**src/rtl/uart_hex_tx.sv**
```systemverilog
// Prints buffered 16-bit words as ASCII hex lines ("1A2F\r\n") over a
// byte-wide transmitter handshake (data/txen/txempty).
module uart_hex_tx #(
    parameter int FIFO_AW   = 2,
    parameter int UPPERCASE = 1,
    parameter int TERM_CRLF = 1
) (
    input  logic        i_clk,
    input  logic        i_rst_n,
    input  logic [15:0] i_word,
    input  logic        i_wvalid,
    output logic        o_wready,
    input  logic        i_txempty,
    output logic [7:0]  o_data,
    output logic        o_txen,
    output logic        o_busy
);

    // state | meaning
    // IDLE  | no word in progress, waiting for the FIFO to become non-empty
    // SEND  | emitting characters of word_q, one per i_txempty strobe
    typedef enum logic {
        IDLE = 1'b0,
        SEND = 1'b1
    } state_t;

    localparam int               DEPTH    = 1 << FIFO_AW;
    localparam logic [FIFO_AW:0] FULL_CNT = (FIFO_AW + 1)'(DEPTH);
    localparam logic [2:0]       LAST_IDX = (TERM_CRLF != 0) ? 3'd5 : 3'd4;

    logic [15:0]        mem [DEPTH];
    logic [FIFO_AW-1:0] wr_ptr;
    logic [FIFO_AW-1:0] rd_ptr;
    logic [FIFO_AW:0]   count;
    logic               full;
    logic               empty;
    logic               push;
    logic               pop;

    state_t      state_q, state_d;
    logic [2:0]  idx_q, idx_d;
    logic [15:0] word_q, word_d;
    logic [7:0]  ch;

    assign full     = (count == FULL_CNT);
    assign empty    = (count == '0);
    assign o_wready = ~full;
    assign push     = i_wvalid & ~full;
    assign o_busy   = (state_q == SEND) | ~empty;

    always_ff @(posedge i_clk) begin
        if (push) begin
            mem[wr_ptr] <= i_word;
        end
    end

    always_ff @(posedge i_clk or negedge i_rst_n) begin
        if (!i_rst_n) begin
            wr_ptr <= '0;
            rd_ptr <= '0;
            count  <= '0;
        end else begin
            if (push) begin
                wr_ptr <= wr_ptr + 1'b1;
            end
            if (pop) begin
                rd_ptr <= rd_ptr + 1'b1;
            end
            case ({push, pop})
                2'b10:   count <= count + 1'b1;
                2'b01:   count <= count - 1'b1;
                default: count <= count;
            endcase
        end
    end

    function automatic logic [7:0] hex_char(input logic [3:0] nib);
        if (nib < 4'd10) begin
            return 8'h30 + {4'h0, nib};
        end
        return ((UPPERCASE != 0) ? 8'h41 : 8'h61) + {4'h0, nib - 4'd10};
    endfunction

    always_comb begin
        ch = 8'h0A;
        case (idx_q)
            3'd0:    ch = hex_char(word_q[15:12]);
            3'd1:    ch = hex_char(word_q[11:8]);
            3'd2:    ch = hex_char(word_q[7:4]);
            3'd3:    ch = hex_char(word_q[3:0]);
            3'd4:    ch = (TERM_CRLF != 0) ? 8'h0D : 8'h0A;
            default: ch = 8'h0A;
        endcase
    end

    always_ff @(posedge i_clk or negedge i_rst_n) begin
        if (!i_rst_n) begin
            state_q <= IDLE;
            idx_q   <= '0;
            word_q  <= '0;
        end else begin
            state_q <= state_d;
            idx_q   <= idx_d;
            word_q  <= word_d;
        end
    end

    always_comb begin
        state_d = state_q;
        idx_d   = idx_q;
        word_d  = word_q;
        pop     = 1'b0;
        o_txen  = 1'b0;
        o_data  = 8'h00;
        case (state_q)
            IDLE: begin
                if (!empty) begin
                    pop     = 1'b1;
                    word_d  = mem[rd_ptr];
                    idx_d   = '0;
                    state_d = SEND;
                end
            end
            SEND: begin
                o_txen = i_txempty;
                o_data = ch;
                if (i_txempty) begin
                    if (idx_q == LAST_IDX) begin
                        idx_d = '0;
                        // Chain straight into the next word so lines go out back-to-back.
                        if (!empty) begin
                            pop    = 1'b1;
                            word_d = mem[rd_ptr];
                        end else begin
                            state_d = IDLE;
                        end
                    end else begin
                        idx_d = idx_q + 3'd1;
                    end
                end
            end
            default: state_d = IDLE;
        endcase
    end

endmodule

```
**config.mk**
```make
export PLATFORM = asap7
export DESIGN_NAME = uart_hex_tx
export DESIGN_NICKNAME = d
export VERILOG_FILES = /design/src/rtl/uart_hex_tx.sv
export SDC_FILE = /design/constraint.sdc
export NUM_CORES = 1
export LEC_CHECK = 0
export ABC_AREA = 1
export BUFFER_PORTS_ARGS = -buffer_cell BUFx2_ASAP7_75t_R
export CORE_UTILIZATION = 35
export CORNER = BC
export CTS_CLUSTER_DIAMETER = 25
export DETAILED_ROUTE_END_ITERATION = 6
export PLACE_DENSITY = 0.53
export SKIP_CTS_REPAIR_TIMING = 1
export SYNTH_ARGS = -nofsm -noshare
export SYNTH_HDL_FRONTEND = slang
export SYNTH_SLANG_ARGS = --single-unit
```
**constraint.sdc**
```tcl
# times in ps, capacitances in fF
create_clock -name i_clk -period 260 [get_ports i_clk]
set_input_delay 13 -clock i_clk [delete_from_list [all_inputs] [get_ports i_clk]]
set_output_delay 13 -clock i_clk [all_outputs]
set_load 2 [all_outputs]
```
# Word-level counts from Yosys, hierarchy flattened
# Memory sizes are Yosys's and may differ from the RTL's.
# Cells that the tools add are included.
[totals]
n_memories = 1
ff_bits = 27
ram_bits = 64
rom_bits = 0
latchBits = 0
elab_cells = 86
[mem_list]
columns = ["name", "words", "width", "rd", "rd_clocked_by_memory_dff", "write_ports", "line_no", "text"]
rows = [
  ["mem", 4, 16, 1, 0, 1, "31", "logic [15:0] mem [DEPTH];"],
]
[classes]
magnitude_cmp = 4
multipliers = 0
add_sub_neg = 17
div_mod_pow = 0
muxes = 37
shift = 0
n_eq_ne = 11
n_reduce_logical = 5
bitwise_logic = 5
[ops]
columns = ["op", "count"]
rows = [
  ["2-to-1 mux 8 bit", 9],
  ["2-to-1 mux 16 bit", 3],
  ["one-hot mux 8 bit (5 select lines)", 1],
  ["adder 7 x 4 -> 8 bit (first input constant)", 4],
  ["one-hot mux 16 bit (2 select lines)", 1],
  ["adder 6 x 4 -> 7 bit (first input constant)", 4],
  ["less-than comparator 4 bit (second input constant)", 4],
  ["2-to-1 mux 1 bit", 16],
  ["subtractor 4 bit (second input constant)", 4],
  ["one-hot mux 3 bit (2 select lines)", 2],
  ["equality test 3 bit (second input constant)", 3],
  ["2-to-1 mux 3 bit", 3],
  ["adder 3 x 1 -> 3 bit (second input constant)", 2],
  ["equality test 3 x 2 -> 1 bit (second input constant)", 2],
  ["logical NOT 3 bit", 2],
  ["adder 2 x 1 -> 2 bit (second input constant)", 2],
  ["inequality test 2 bit (second input constant)", 2],
  ["one-hot mux 1 bit (2 select lines)", 2],
  ["AND reduction 2 bit", 2],
  ["equality test 3 x 1 -> 1 bit (second input constant)", 1],
  ["NOT 1 bit", 3],
  ["subtractor 3 x 1 -> 3 bit (second input constant)", 1],
  ["equality test 2 x 1 -> 1 bit (second input constant)", 1],
  ["equality test 2 bit (second input constant)", 1],
  ["other kinds (4)", 4],
]

# Longest topological paths before layout
# Gate-level depths: netlist of run 1.
[depth]
word_depth = 7
depth_mapped = 9

# Least setup slack after synthesis of run 1
# Ideal clock, no wire load.
[synth_path]
path_kind = "register to register"
from = "register count[0]"
to = "memory mem[1][10]"
stages_incl_launch_ff = 9
synth_period_minus_slack_ps = 193.0
path_slack_ps = 67.0
t_arrival_ps = 178.4
setup_ps = 14.6
required_time_ps = 245.4
path_cell_list = "DFFASRHQNx1 NAND2x2 INVx4 NAND2x2 NAND2x2 NOR2x2 NAND2x2 BUFx6f OAI21x1"
[synth_between]
elab_chain_cells = 5
[synth_lines]
columns = ["item", "line_no", "text"]
rows = [
  ["start: declaration", "34", "logic [FIFO_AW:0] count;"],
  ["start signal: assignment", "70", "2'b10: count <= count + 1'b1;"],
  ["start signal: assignment", "71", "2'b01: count <= count - 1'b1;"],
  ["start signal: assignment", "72", "default: count <= count;"],
  ["equality test 3 bit", "45", "assign full = (count == FULL_CNT);"],
  ["NOT 1 bit", "n/a", ""],
  ["via o_wready", "12", "output logic o_wready,"],
  ["bitwise AND 1 bit", "48", "assign push = i_wvalid & ~full;"],
  ["2-to-1 mux 1 bit", "52", "if (push) begin"],
  ["2-to-1 mux 1 bit (not written as such)", "53", "mem[wr_ptr] <= i_word;"],
  ["end: declaration", "31", ""],
]
# The timed path passes the listed nets, and every way through them passes these cells.

# Worst setup path in the final report of run 1
[layout_path]
from = "register idx_q[1]"
to = "output o_data[0]"
[layout_between]
elab_chain_cells = 3
[layout_lines]
columns = ["item", "line_no", "text"]
rows = [
  ["start: declaration", "41", "logic [2:0] idx_q, idx_d;"],
  ["start signal: assignment", "103", "idx_q <= idx_d;"],
  ["equality test 3 bit, or another cell as far along", "86", "case (idx_q)"],
  ["one-hot mux 8 bit (5 select lines) *", "86", ""],
  ["2-to-1 mux 8 bit *", "115", "case (state_q)"],
  ["end: declaration", "14", "output logic [7:0] o_data,"],
]
# Every way passes the cells marked *; elsewhere a longest branch is shown, timed or not.

==> results of run 1 <==
==> cells by family after synthesis <==
kind of cell | synth area share
AO/OA/AOI/OAI | 0.311
buffers and inverters | 0.0790
other | 0.00122
flip-flops | 0.401
XOR/XNOR | 0.0156
AND/OR/NAND/NOR | 0.191
==> Yosys cell counts (2+ instances only) <==
cell type,count
AO21x1_ASAP7_75t_R,99
OAI21x1_ASAP7_75t_R,84
NOR2x1_ASAP7_75t_R,66
DFFHQNx1_ASAP7_75t_R,64
INVx1_ASAP7_75t_R,60
NAND2x1_ASAP7_75t_R,49
BUFx2_ASAP7_75t_R,28
DFFASRHQNx1_ASAP7_75t_R,27
AOI21x1_ASAP7_75t_R,16
OA21x2_ASAP7_75t_R,15
NAND2x2_ASAP7_75t_R,10
AND3x1_ASAP7_75t_R,8
AND2x2_ASAP7_75t_R,6
XOR2x2_ASAP7_75t_R,6
BUFx3_ASAP7_75t_R,3
AO22x1_ASAP7_75t_R,2
BUFx6f_ASAP7_75t_R,2
NAND3x1_ASAP7_75t_R,2
NOR2x2_ASAP7_75t_R,2
NOR3x1_ASAP7_75t_R,2
==> layer usage <==
metal,vias up,GRT usage
M7,-,0
M6,0,0
M5,0,0.0208
M4,27,0.0148
M3,136,0.124
M2,2688,0.157
M1,1991,-
==> registers in the layout, summed over array words and instances, names as in the netlist <==
signal,count
count,3
idx_q,3
mem,64
rd_ptr,2
state_q,1
word_q,16
wr_ptr,2
==> power breakdown <==
group	internal, uW	switching (uW)	total [uW]
Clock	163	183	346
Sequential	991	234	1220
Combinational	728	896	1620
==> layout make-up <==
cell class,count,share of cell area
clock buffer,13,0.0200
clock inverter,3,0.00265
inverter,61,0.0329
multi-input combinational,371,0.452
sequential,91,0.350
tap,104,0.0367
tie,28,0.0148
timing repair buffer,97,0.0906
==> metrics by stage <==
| step | power [uW] | hold WS (ps) | utilization | setup slack [ps] |
|---|---|---|---|---|
| 2_1_floorplan | 2660 | -3.90 | - | 67.0 |
| 5_1_grt | 3330 | 0.342 | 0.411 | 0.271 |
| 3_3_place_gp | 2840 | 29.7 | 0.382 | 43.1 |
| 4_1_cts | 3190 | -25.1 | 0.391 | 2.44 |
| 6_report | 3190 | 1.89 | 0.411 | 14.5 |
| 3_5_place_dp | 2850 | 30.8 | 0.382 | 37.2 |
==> worst max-delay path: cells and delay by family, from the launching register on <==
kind                   cells  cell delay, ps
DFF                        1              44
buffers and inverters      3              55
AOI/OAI and AO/OA          1               8
and+or+nand+nor            4              74
==> final timing paths <==
kind	end	slack, ps	cells after the start
max reg2reg	mem[0][0]	30	9
min	mem[2][10]	2	5
max	o_data[0]	15	8
min in group asynchronous	word_q[2]	6	4
max in group asynchronous	count[2]	228	4
min reg2reg	mem[2][14]	35	1
==> cells in the final DEF, fill, tap and decap left out <==
cell                     count
OA21x2_ASAP7_75t_R          15
AOI22x1_ASAP7_75t_R          1
BUFx6f_ASAP7_75t_R           3
BUFx4_ASAP7_75t_R           10
AO22x1_ASAP7_75t_R           2
INVx1_ASAP7_75t_R           60
XOR2x2_ASAP7_75t_R           6
TIEHIx1_ASAP7_75t_R         27
NOR2x1_ASAP7_75t_R          66
OR4x1_ASAP7_75t_R            1
AND2x2_ASAP7_75t_R           6
DFFASRHQNx1_ASAP7_75t_R     27
AOI21x1_ASAP7_75t_R         16
DFFHQNx1_ASAP7_75t_R        64
AND3x1_ASAP7_75t_R           8
TIELOx1_ASAP7_75t_R          1
NAND2x1_ASAP7_75t_R         49
BUFx4f_ASAP7_75t_R           1
INVx4_ASAP7_75t_R            1
OA22x2_ASAP7_75t_R           1
NOR2x2_ASAP7_75t_R           2
NOR3x1_ASAP7_75t_R           2
BUFx24_ASAP7_75t_R           1
BUFx3_ASAP7_75t_R           13
INVx3_ASAP7_75t_R            3
NAND3x1_ASAP7_75t_R          2
BUFx2_ASAP7_75t_R           82
XNOR2x2_ASAP7_75t_R          1
AO21x1_ASAP7_75t_R          99
OAI21x1_ASAP7_75t_R         84
NAND2x2_ASAP7_75t_R         10
==> flow_summary.ini, run 1 <==
[detailed_routing]
drt_first_pass_iters = 4
m4WireLength_microns = 75
post-route-drc-count = 0
avgViaCountPerCell = 6.30
wl_per_cell_microns = 1.74
wirelength_microns = 1340
detailroute.wirelength.m3_microns = 642
detailedRoute.firstIterationViolations = 98
ant_nets = 0
via_count = 4842
detail_route.wirelength.m2_microns = 593
routed.top_layer = M5

[cts]
ctsLongestPathBuffers = 2
clock_transition_at_the_registers_of_the_reported_paths_ps = 20
numClockSinks = 91
number_of_buffers_created_by_cts = 9
htree_levels = 3
tritoncts_clock_tree = done
clock-root-buffer = BUFx4_ASAP7_75t_R
clk_latency_ps = 49

[timing]
final.setup_skew_ps = 3.68
final-max-slew-violation-count = 0
timing_worst_slew_pin_value_ps = 118
rsz0062_at_grt = no
max_slew_margin = 0.632
timing.final.crit_share = 0.944
fmaxAchievable_mhz = 4070
layout_min_cycle_time_ps = 245
finalSetupViolations = 0
final-hold-violation-count = 0
tns_ps = 0

[cells_and_area]
seq_area_sq_um = 28.9
drive_above_1_share = 0.233
fillCellCount = 1020
antenna_diodes = 0
post-route-cell-area_sq_um = 82.5
footprint_of_the_multi_input_gates_sq_um = 37.3
finish.cell_count_without_fillers = 768
nets = 679
area.growth.synth_to_final_pct = 14.6

[setup_path]
crit_path_cell_trace = BUFx3 -> INVx1 -> AND3x1 -> NAND2x1 -> NOR2x1 -> NOR2x1 -> AOI21x1 -> BUFx2
crit_end_category = primary output
critical-path-max-stage-delay_ps = 44
path_common_cell = NOR2x1_ASAP7_75t_R
regToRegStartpoint = count[0]
cpMaxStageDelayCell = DFFASRHQNx1_ASAP7_75t_R
worstPathArrival_ps = 232
critical_path.max_fanout = 6
timing.critical_path.required_ps = 247
startpoint_class = flop
crit_start = idx_q[1]
worst-setup-path-type = reg2out

[pwr]
vdd.ir_drop.worst_v = 0.0112
power-per-cell-area_nw_per_um2 = 38700
total_leakage_power_uw = 0.0438

[floorplanning]
floorplan.die_area_sq_um = 267
die_width_microns = 16.3
fp-row-count = 52
top_level_ports = 31
placeableCoreArea_sq_um = 201
floorplan.initialDensity = 0.358
die_y_microns = 16.3

[yosys]
netlist_instances = 560
synthArstFlopShare = 0.297
synth.top_cell.area_share = 0.259
synthesis.yosys.warnings = 1
synth_seq_area_share = 0.401
syn_avg_cell_area_sq_um = 0.129
postSynthRegisterBits = 91
synth_ff_type = DFFHQNx1_ASAP7_75t_R
syn_area_sq_um = 72.0
netlist_top_cells_area = DFFHQNx1_ASAP7_75t_R (26%), DFFASRHQNx1_ASAP7_75t_R (14%), OAI21x1_ASAP7_75t_R (14%)
synth.largest_area_cell = DFFHQNx1_ASAP7_75t_R
yosys.cell_types.count = 29

[min_path]
hold_path.class = in2reg
worstHoldStart = i_word[10]

[flow_run]
drv.max_cap_violation_count = 0

[placed_design]
post-place-cells = 698
detailed_place_hpwl_microns = 967
buffer_ports.inserted = 29
post_dp_cell_area_sq_um = 76.7
gpl.final_weighted_congestion = 0.549

[global_routing]
grt.total_usage = 0.0647
first_pass_grt_wire_length_microns = 2190
grt_start_max_net_pins = 46
grt_overflow = 0
first_global_vias = 4382

[outcome]
status = finished, final reports clean
Note: power is estimated with default switching activity, not from simulation.
==> run 2: changes to the inputs <==
--- a/config.mk
+++ b/config.mk
@@ -5,7 +5,6 @@
 export SDC_FILE = /design/constraint.sdc
 export NUM_CORES = 1
 export LEC_CHECK = 0
-export ABC_AREA = 1
 export BUFFER_PORTS_ARGS = -buffer_cell BUFx2_ASAP7_75t_R
 export CORE_UTILIZATION = 35
 export CORNER = BC
==> run 2 against run 1 <==
Effect of this change:
- clock skew increased by 0.23 ps
- critical path depth decreased by 1
- sequential power rose by 3%
- fmax is 1.1% lower
- setup slack worse by 2.8 ps
- cell count fell by 7.3%
- flip-flop and latch count is the same
- highest routed layer unchanged
- count of clock-buffer cells in the layout is 1 lower
- utilization down 1.0 points
==> flow_summary.ini, run 2 <==
[yosys]
synthMostInstantiatedCell = AO21x1_ASAP7_75t_R
syn_area_sq_um = 67.2
synthArstFlopShare = 0.297
netlist_top_cells_area = DFFHQNx1_ASAP7_75t_R (28%), DFFASRHQNx1_ASAP7_75t_R (15%), AO21x1_ASAP7_75t_R (14%)
synth.top_cell.area_share = 0.278
synthesis.yosys.warnings = 1
netlist_instances = 522
postSynthRegisterBits = 91
synth.largest_area_cell = DFFHQNx1_ASAP7_75t_R
synthTopCellsByCount = AO21x1_ASAP7_75t_R (105), NOR2x1_ASAP7_75t_R (83), DFFHQNx1_ASAP7_75t_R (64)
synth_seq_area_share = 0.430
syn_avg_cell_area_sq_um = 0.129
yosys.cell_types.count = 34
synth_ff_type = DFFHQNx1_ASAP7_75t_R

[detailed_routing]
detailedRoute.firstIterationViolations = 161
via_count = 4463
post-route-drc-count = 0
m4WireLength_microns = 57
ant_nets = 0
drt_first_pass_iters = 2
wl_per_cell_microns = 1.65
wirelength_microns = 1170
detailroute.wirelength.m3_microns = 540
detail_route.wirelength.m2_microns = 552
routed.top_layer = M5
avgViaCountPerCell = 6.27

[floorplanning]
placeableCoreArea_sq_um = 190
floorplan.die_area_sq_um = 252
die_width_microns = 15.9
top_level_ports = 31
fp-row-count = 51
floorplan.initialDensity = 0.353
die_y_microns = 15.9

[timing]
final.setup_skew_ps = 3.91
timing_worst_slew_pin_value_ps = 111
tns_ps = 0
timing.final.crit_share = 0.955
finalSetupViolations = 0
layout_min_cycle_time_ps = 248
rsz0062_at_grt = no
final-max-slew-violation-count = 0
final-hold-violation-count = 0
max_slew_margin = 0.652
fmaxAchievable_mhz = 4030

[cells_and_area]
nets = 627
utilization = 0.400
finish.cell_count_without_fillers = 712
final_common_cell = AO21x1_ASAP7_75t_R
largest_register_ffs = 64
area.growth.synth_to_final_pct = 13.3
drive_above_1_share = 0.267
regMostFlops = mem
mostFrequentLayoutCells = AO21x1_ASAP7_75t_R (105), NOR2x1_ASAP7_75t_R (83), BUFx2_ASAP7_75t_R (66), DFFHQNx1_ASAP7_75t_R (64), INVx1_ASAP7_75t_R (55)
antenna_diodes = 0
fillCellCount = 1006
top_regs = mem (64), word_q (16)

[pwr]
p_clk_frac = 0.102
power.share.switching = 0.364
power-per-cell-area_nw_per_um2 = 41300
vdd.ir_drop.worst_v = 0.00618
power_frac_comb = 0.498
power.internal_uw = 2000
p_total_uw = 3140
net_switching_component_of_the_power_uw = 1140
seq_power_share = 0.399
total_leakage_power_uw = 0.0416

[cts]
htree_levels = 3
numClockSinks = 91
clk_latency_ps = 49
clock_transition_at_the_registers_of_the_reported_paths_ps = 20
clock-root-buffer = BUFx4_ASAP7_75t_R
ctsLongestPathBuffers = 2
tritoncts_clock_tree = done
number_of_buffers_created_by_cts = 9

[global_routing]
grt_overflow = 0
first_global_vias = 3911
grt_start_max_net_pins = 46
first_pass_grt_wire_length_microns = 1880
grt.total_usage = 0.0587

[setup_path]
timing.critical_path.required_ps = 247
startpoint_class = flop
path_common_cell = OR3x1_ASAP7_75t_R
worst-setup-path-type = reg2out
cpMaxStageDelayCell = DFFASRHQNx1_ASAP7_75t_R
critical_path.max_fanout = 7
crit_end_category = primary output
critical-path-max-stage-delay_ps = 41
worstPathArrival_ps = 235
crit_path_cell_trace = BUFx3 -> INVx1 -> OR3x1 -> OR3x1 -> OA211x2 -> AOI21x1 -> BUFx2

[min_path]
hold_path.class = in2reg

[outcome]
status = finished, final reports clean

[placed_design]
detailed_place_hpwl_microns = 797
post-place-cells = 654
gpl.final_weighted_congestion = 0.579
buffer_ports.inserted = 29

[flow_run]
drv.max_cap_violation_count = 0
run 2: cell types whose count changed after synthesis, moves of 7 or more:
| cell | delta |
|---|---|
| OAI21x1_ASAP7_75t_R | -81 |
| OA211x2_ASAP7_75t_R | +20 |
| NOR2x1_ASAP7_75t_R | +17 |
| AOI21x1_ASAP7_75t_R | -11 |
| NAND2x2_ASAP7_75t_R | -10 |
| OR3x1_ASAP7_75t_R | +9 |
| XNOR2x2_ASAP7_75t_R | +8 |
| BUFx2_ASAP7_75t_R | -7 |
run 2: power groups by stage:
| stage | registers, uW | clock network, uW | logic, uW |
|---|---|---|---|
| 3_3_place_gp | 1290 | 0 | 1510 |
| 2_1_floorplan | 1240 | 0 | 1420 |
| 3_5_place_dp | 1290 | 0 | 1520 |
| 5_1_grt | 1270 | 346 | 1650 |
| 4_1_cts | 1270 | 328 | 1530 |
| 6_report | 1260 | 321 | 1570 |
run 2: cell type report:
cell class / count / area, sq um / area share
Tie cell: 28 / 1.22 / 0.0161
Sequential cell: 91 / 28.9 / 0.379
Inverter: 55 / 2.41 / 0.0316
Timing Repair Buffer: 82 / 6.34 / 0.0832
Clock buffer: 12 / 1.52 / 0.0199
Clock inverter: 2 / 0.131 / 0.00172
Multi-Input combinational cell: 340 / 32.7 / 0.429
Tap cell: 102 / 2.97 / 0.0390
run 2: cell families after synthesis:
logic type | after synthesis | share of synthesized area
AO/OA/AOI/OAI | 162 | 0.235
XOR/XNOR | 12 | 0.0288
buffers and inverters | 89 | 0.0824
flip-flops | 91 | 0.430
other | 2 | 0.00130
AND/OR/NAND/NOR | 166 | 0.223
run 2: worst paths after layout:
path	from	depth (start not counted)	end	slack [ps]
worst max-delay path	idx_q[2]	7	o_data[2]	12
worst min-delay path	i_wvalid	3	wr_ptr[0]	3
worst max register to register	idx_q[0]	7	rd_ptr[1]	42
worst min register to register	mem[2][3]	2	mem[2][3]	49
max in group asynchronous	i_rst_n	4	word_q[11]	225
min in group asynchronous	i_rst_n	4	idx_q[1]	5
run 2: metrics by stage:
step	area, sq um	hold slack (ps)	setup WS (ps)
2_1_floorplan	68.4	-3.90	79.9
3_3_place_gp	71.2	28.2	46.3
3_5_place_dp	71.2	27.7	46.5
4_1_cts	72.9	-27.2	-5.38
5_1_grt	76.2	0.321	4.44
6_report	76.2	2.60	11.8
run 2: metal layers:
metal	GRT usage	vias to the layer above
M1	-	1849
M2	0.145	2458
M3	0.109	128
M4	0.0175	28
M5	0.0157	0
M6	0	0
M7	0	-
run 2: worst max-delay path: cells and delay by family, from the launching register on:
family                 cells  cell delay [ps]
AO/OA/AOI/OAI              2               36
buffers and inverters      3               50
flip-flops                 1               41
AND/OR/NAND/NOR            2               56
==> run 3: changes to the inputs <==
--- a/config.mk
+++ b/config.mk
@@ -15,3 +15,4 @@
 export SYNTH_ARGS = -nofsm -noshare
 export SYNTH_HDL_FRONTEND = slang
 export SYNTH_SLANG_ARGS = --single-unit
+export TNS_END_PERCENT = 50
==> constraint.sdc (replaced) <==
# times in ps, capacitances in fF
create_clock -name i_clk -period 230 [get_ports i_clk]
set_input_delay 11.5 -clock i_clk [delete_from_list [all_inputs] [get_ports i_clk]]
set_output_delay 11.5 -clock i_clk [all_outputs]
set_load 2 [all_outputs]
==> run 3 against run 2 <==
Effect of this change:
- via count increased by 1.4%
- critical path depth is 1 lower
- sequential power increased by 13%
- sequential share of layout area decreased by 0.95 points
- cell count grew 2.7%
- flip-flop and latch count unchanged
- combinational power grew 18%
- first-iteration DRC count decreased by 15%
- register-to-register slack got worse by 40 ps
- global-route usage fell by 0.10 points
- the flow now finishes with violations (negative setup slack)
- setup slack got worse by 24 ps
- highest routed layer unchanged
- count of clock-buffer cells in the layout did not move
==> flow_summary.ini, run 3 (synthesis gave the netlist of run 2 again) <==
[outcome]
status = finished with violations
violations = negative setup slack

[detailed_routing]
detailedRoute.firstIterationViolations = 137
avgViaCountPerCell = 6.19
post-route-drc-count = 0
wl_per_cell_microns = 1.60
drt_first_pass_iters = 3
ant_nets = 0
via_count = 4524
wirelength_microns = 1170

[cells_and_area]
final_common_cell = AO21x1_ASAP7_75t_R
drive_above_1_share = 0.294
antenna_diodes = 0
nets = 644
top_regs = mem (64), word_q (16)
post-route-cell-area_sq_um = 78.1
regMostFlops = mem
mostFrequentLayoutCells = AO21x1_ASAP7_75t_R (105), NOR2x1_ASAP7_75t_R (83), BUFx2_ASAP7_75t_R (77), DFFHQNx1_ASAP7_75t_R (64), INVx1_ASAP7_75t_R (54)
fillCellCount = 975
largest_register_ffs = 64
utilization = 0.411
area.growth.synth_to_final_pct = 16.2

[timing]
max_slew_margin = 0.700
fin_worst_hold_slack_ps = 1.13
final.setup_skew_ps = 3.28
fmaxAchievable_mhz = 4130
timing_worst_slew_pin_value_ps = 95.9
final-max-slew-violation-count = 0
timing.final.crit_share = 1.05
final-hold-violation-count = 0
worst_slack_ps = -11.9
rsz0062_at_grt = yes
layout_min_cycle_time_ps = 242
finalSetupViolations = 4

[setup_path]
regToRegStartpoint = idx_q[2]
reg2reg_depth = 6
critical_path.max_fanout = 8
rr_endpoint = rd_ptr[1]
worst-setup-path-type = reg2out
startpoint_class = flop
crit_end_category = primary output
timing.critical_path.required_ps = 219
worstPathArrival_ps = 230
crit_start = idx_q[2]
timing.reg2reg.setup_slack_ps = 2
endpoint = o_data[2]

[cts]
tritoncts_clock_tree = done
ctsLongestPathBuffers = 2
clk_latency_ps = 49
clock_transition_at_the_registers_of_the_reported_paths_ps = 21
numClockSinks = 91
htree_levels = 3
clock-root-buffer = BUFx4_ASAP7_75t_R
number_of_buffers_created_by_cts = 9

[min_path]
worst_hold_path.num_cells = 4
hold_path.class = in2reg

[floorplanning]
fp-row-count = 51
placeableCoreArea_sq_um = 190
top_level_ports = 31
die_width_microns = 15.9
die_y_microns = 15.9
floorplan.initialDensity = 0.353
floorplan.die_area_sq_um = 252

[placed_design]
buffer_ports.inserted = 29
post_dp_cell_area_sq_um = 71.7
gpl.final_weighted_congestion = 0.563
detailed_place_hpwl_microns = 785
dp_worst_setup_slack_ps = 25.6

[global_routing]
first_global_vias = 3959
first_pass_grt_wire_length_microns = 1870
grt.total_usage = 0.0576
grt_overflow = 0
grt_start_max_net_pins = 67

[pwr]
power-per-cell-area_nw_per_um2 = 46600
p_total_uw = 3650
total_leakage_power_uw = 0.0433
vdd.ir_drop.worst_v = 0.00821

[flow_run]
drv.max_cap_violation_count = 0
## run 3: cell count changes in the layout (fill, tap and decap cells not counted), moves of 2 or more
| cell | before | now |
|---|---|---|
| AND2x2_ASAP7_75t_R | 10 | 8 |
| INVx4_ASAP7_75t_R | 0 | 2 |
| BUFx3_ASAP7_75t_R | 16 | 19 |
| AND2x4_ASAP7_75t_R | 0 | 2 |
| BUFx2_ASAP7_75t_R | 66 | 77 |
## run 3: through the flow
stage / std cells / setup TNS, ps
after CTS: 671 / -84.1
after global routing: 731 / -73.5
after floorplan: 548 / 0
after detailed placement: 655 / 0
final: 731 / -35.9
after global placement: 655 / 0
## run 3: worst min path at each step
stage | from | end | slack, ps
floorplan | i_rst_n | count[0] | -5
global placement | i_rst_n | count[2] | 26
detailed placement | i_rst_n | count[1] | 27
CTS | i_rst_n | count[1] | -28
global route | i_word[9] | mem[0][9] | -0.4
finish | i_word[2] | mem[3][2] | 1
## run 3: layer usage
metal	global-route usage	up-vias	wire length, microns
M3	0.107	140	540
M4	0.0176	25	70
M1	-	1885	-
M5	0.0147	0	20
M2	0.143	2474	535
M6	0	0	0
M7	0	-	0
## run 3: report_power, final
part | total [uW] | internal (uW) | switching, uW
Sequential | 1430 | 1130 | 296
Combinational | 1860 | 1040 | 820
Clock | 355 | 149 | 206
Total | 3650 | 2320 | 1320
## run 3: layout make-up
| cell class | instances | area [sq um] | area share |
|---|---|---|---|
| clock buffers | 12 | 1.34 | 0.0172 |
| clock inverters | 4 | 0.321 | 0.00410 |
| inverters | 55 | 2.42 | 0.0310 |
| multi-input cells | 340 | 32.9 | 0.421 |
| flip-flops and latches | 91 | 28.9 | 0.370 |
| well taps | 102 | 2.97 | 0.0381 |
| tie cells | 28 | 1.22 | 0.0157 |
| repair buffers | 99 | 8.08 | 0.103 |
## run 3: worst max-delay path, cell delays in order, from the launching register on
cell	delay, ps
DFFASRHQNx1_ASAP7_75t_R	66
INVx2_ASAP7_75t_R	14
OR3x2_ASAP7_75t_R	29
OR3x1_ASAP7_75t_R	21
OA211x2_ASAP7_75t_R	27
AOI21x1_ASAP7_75t_R	9
BUFx3_ASAP7_75t_R	15
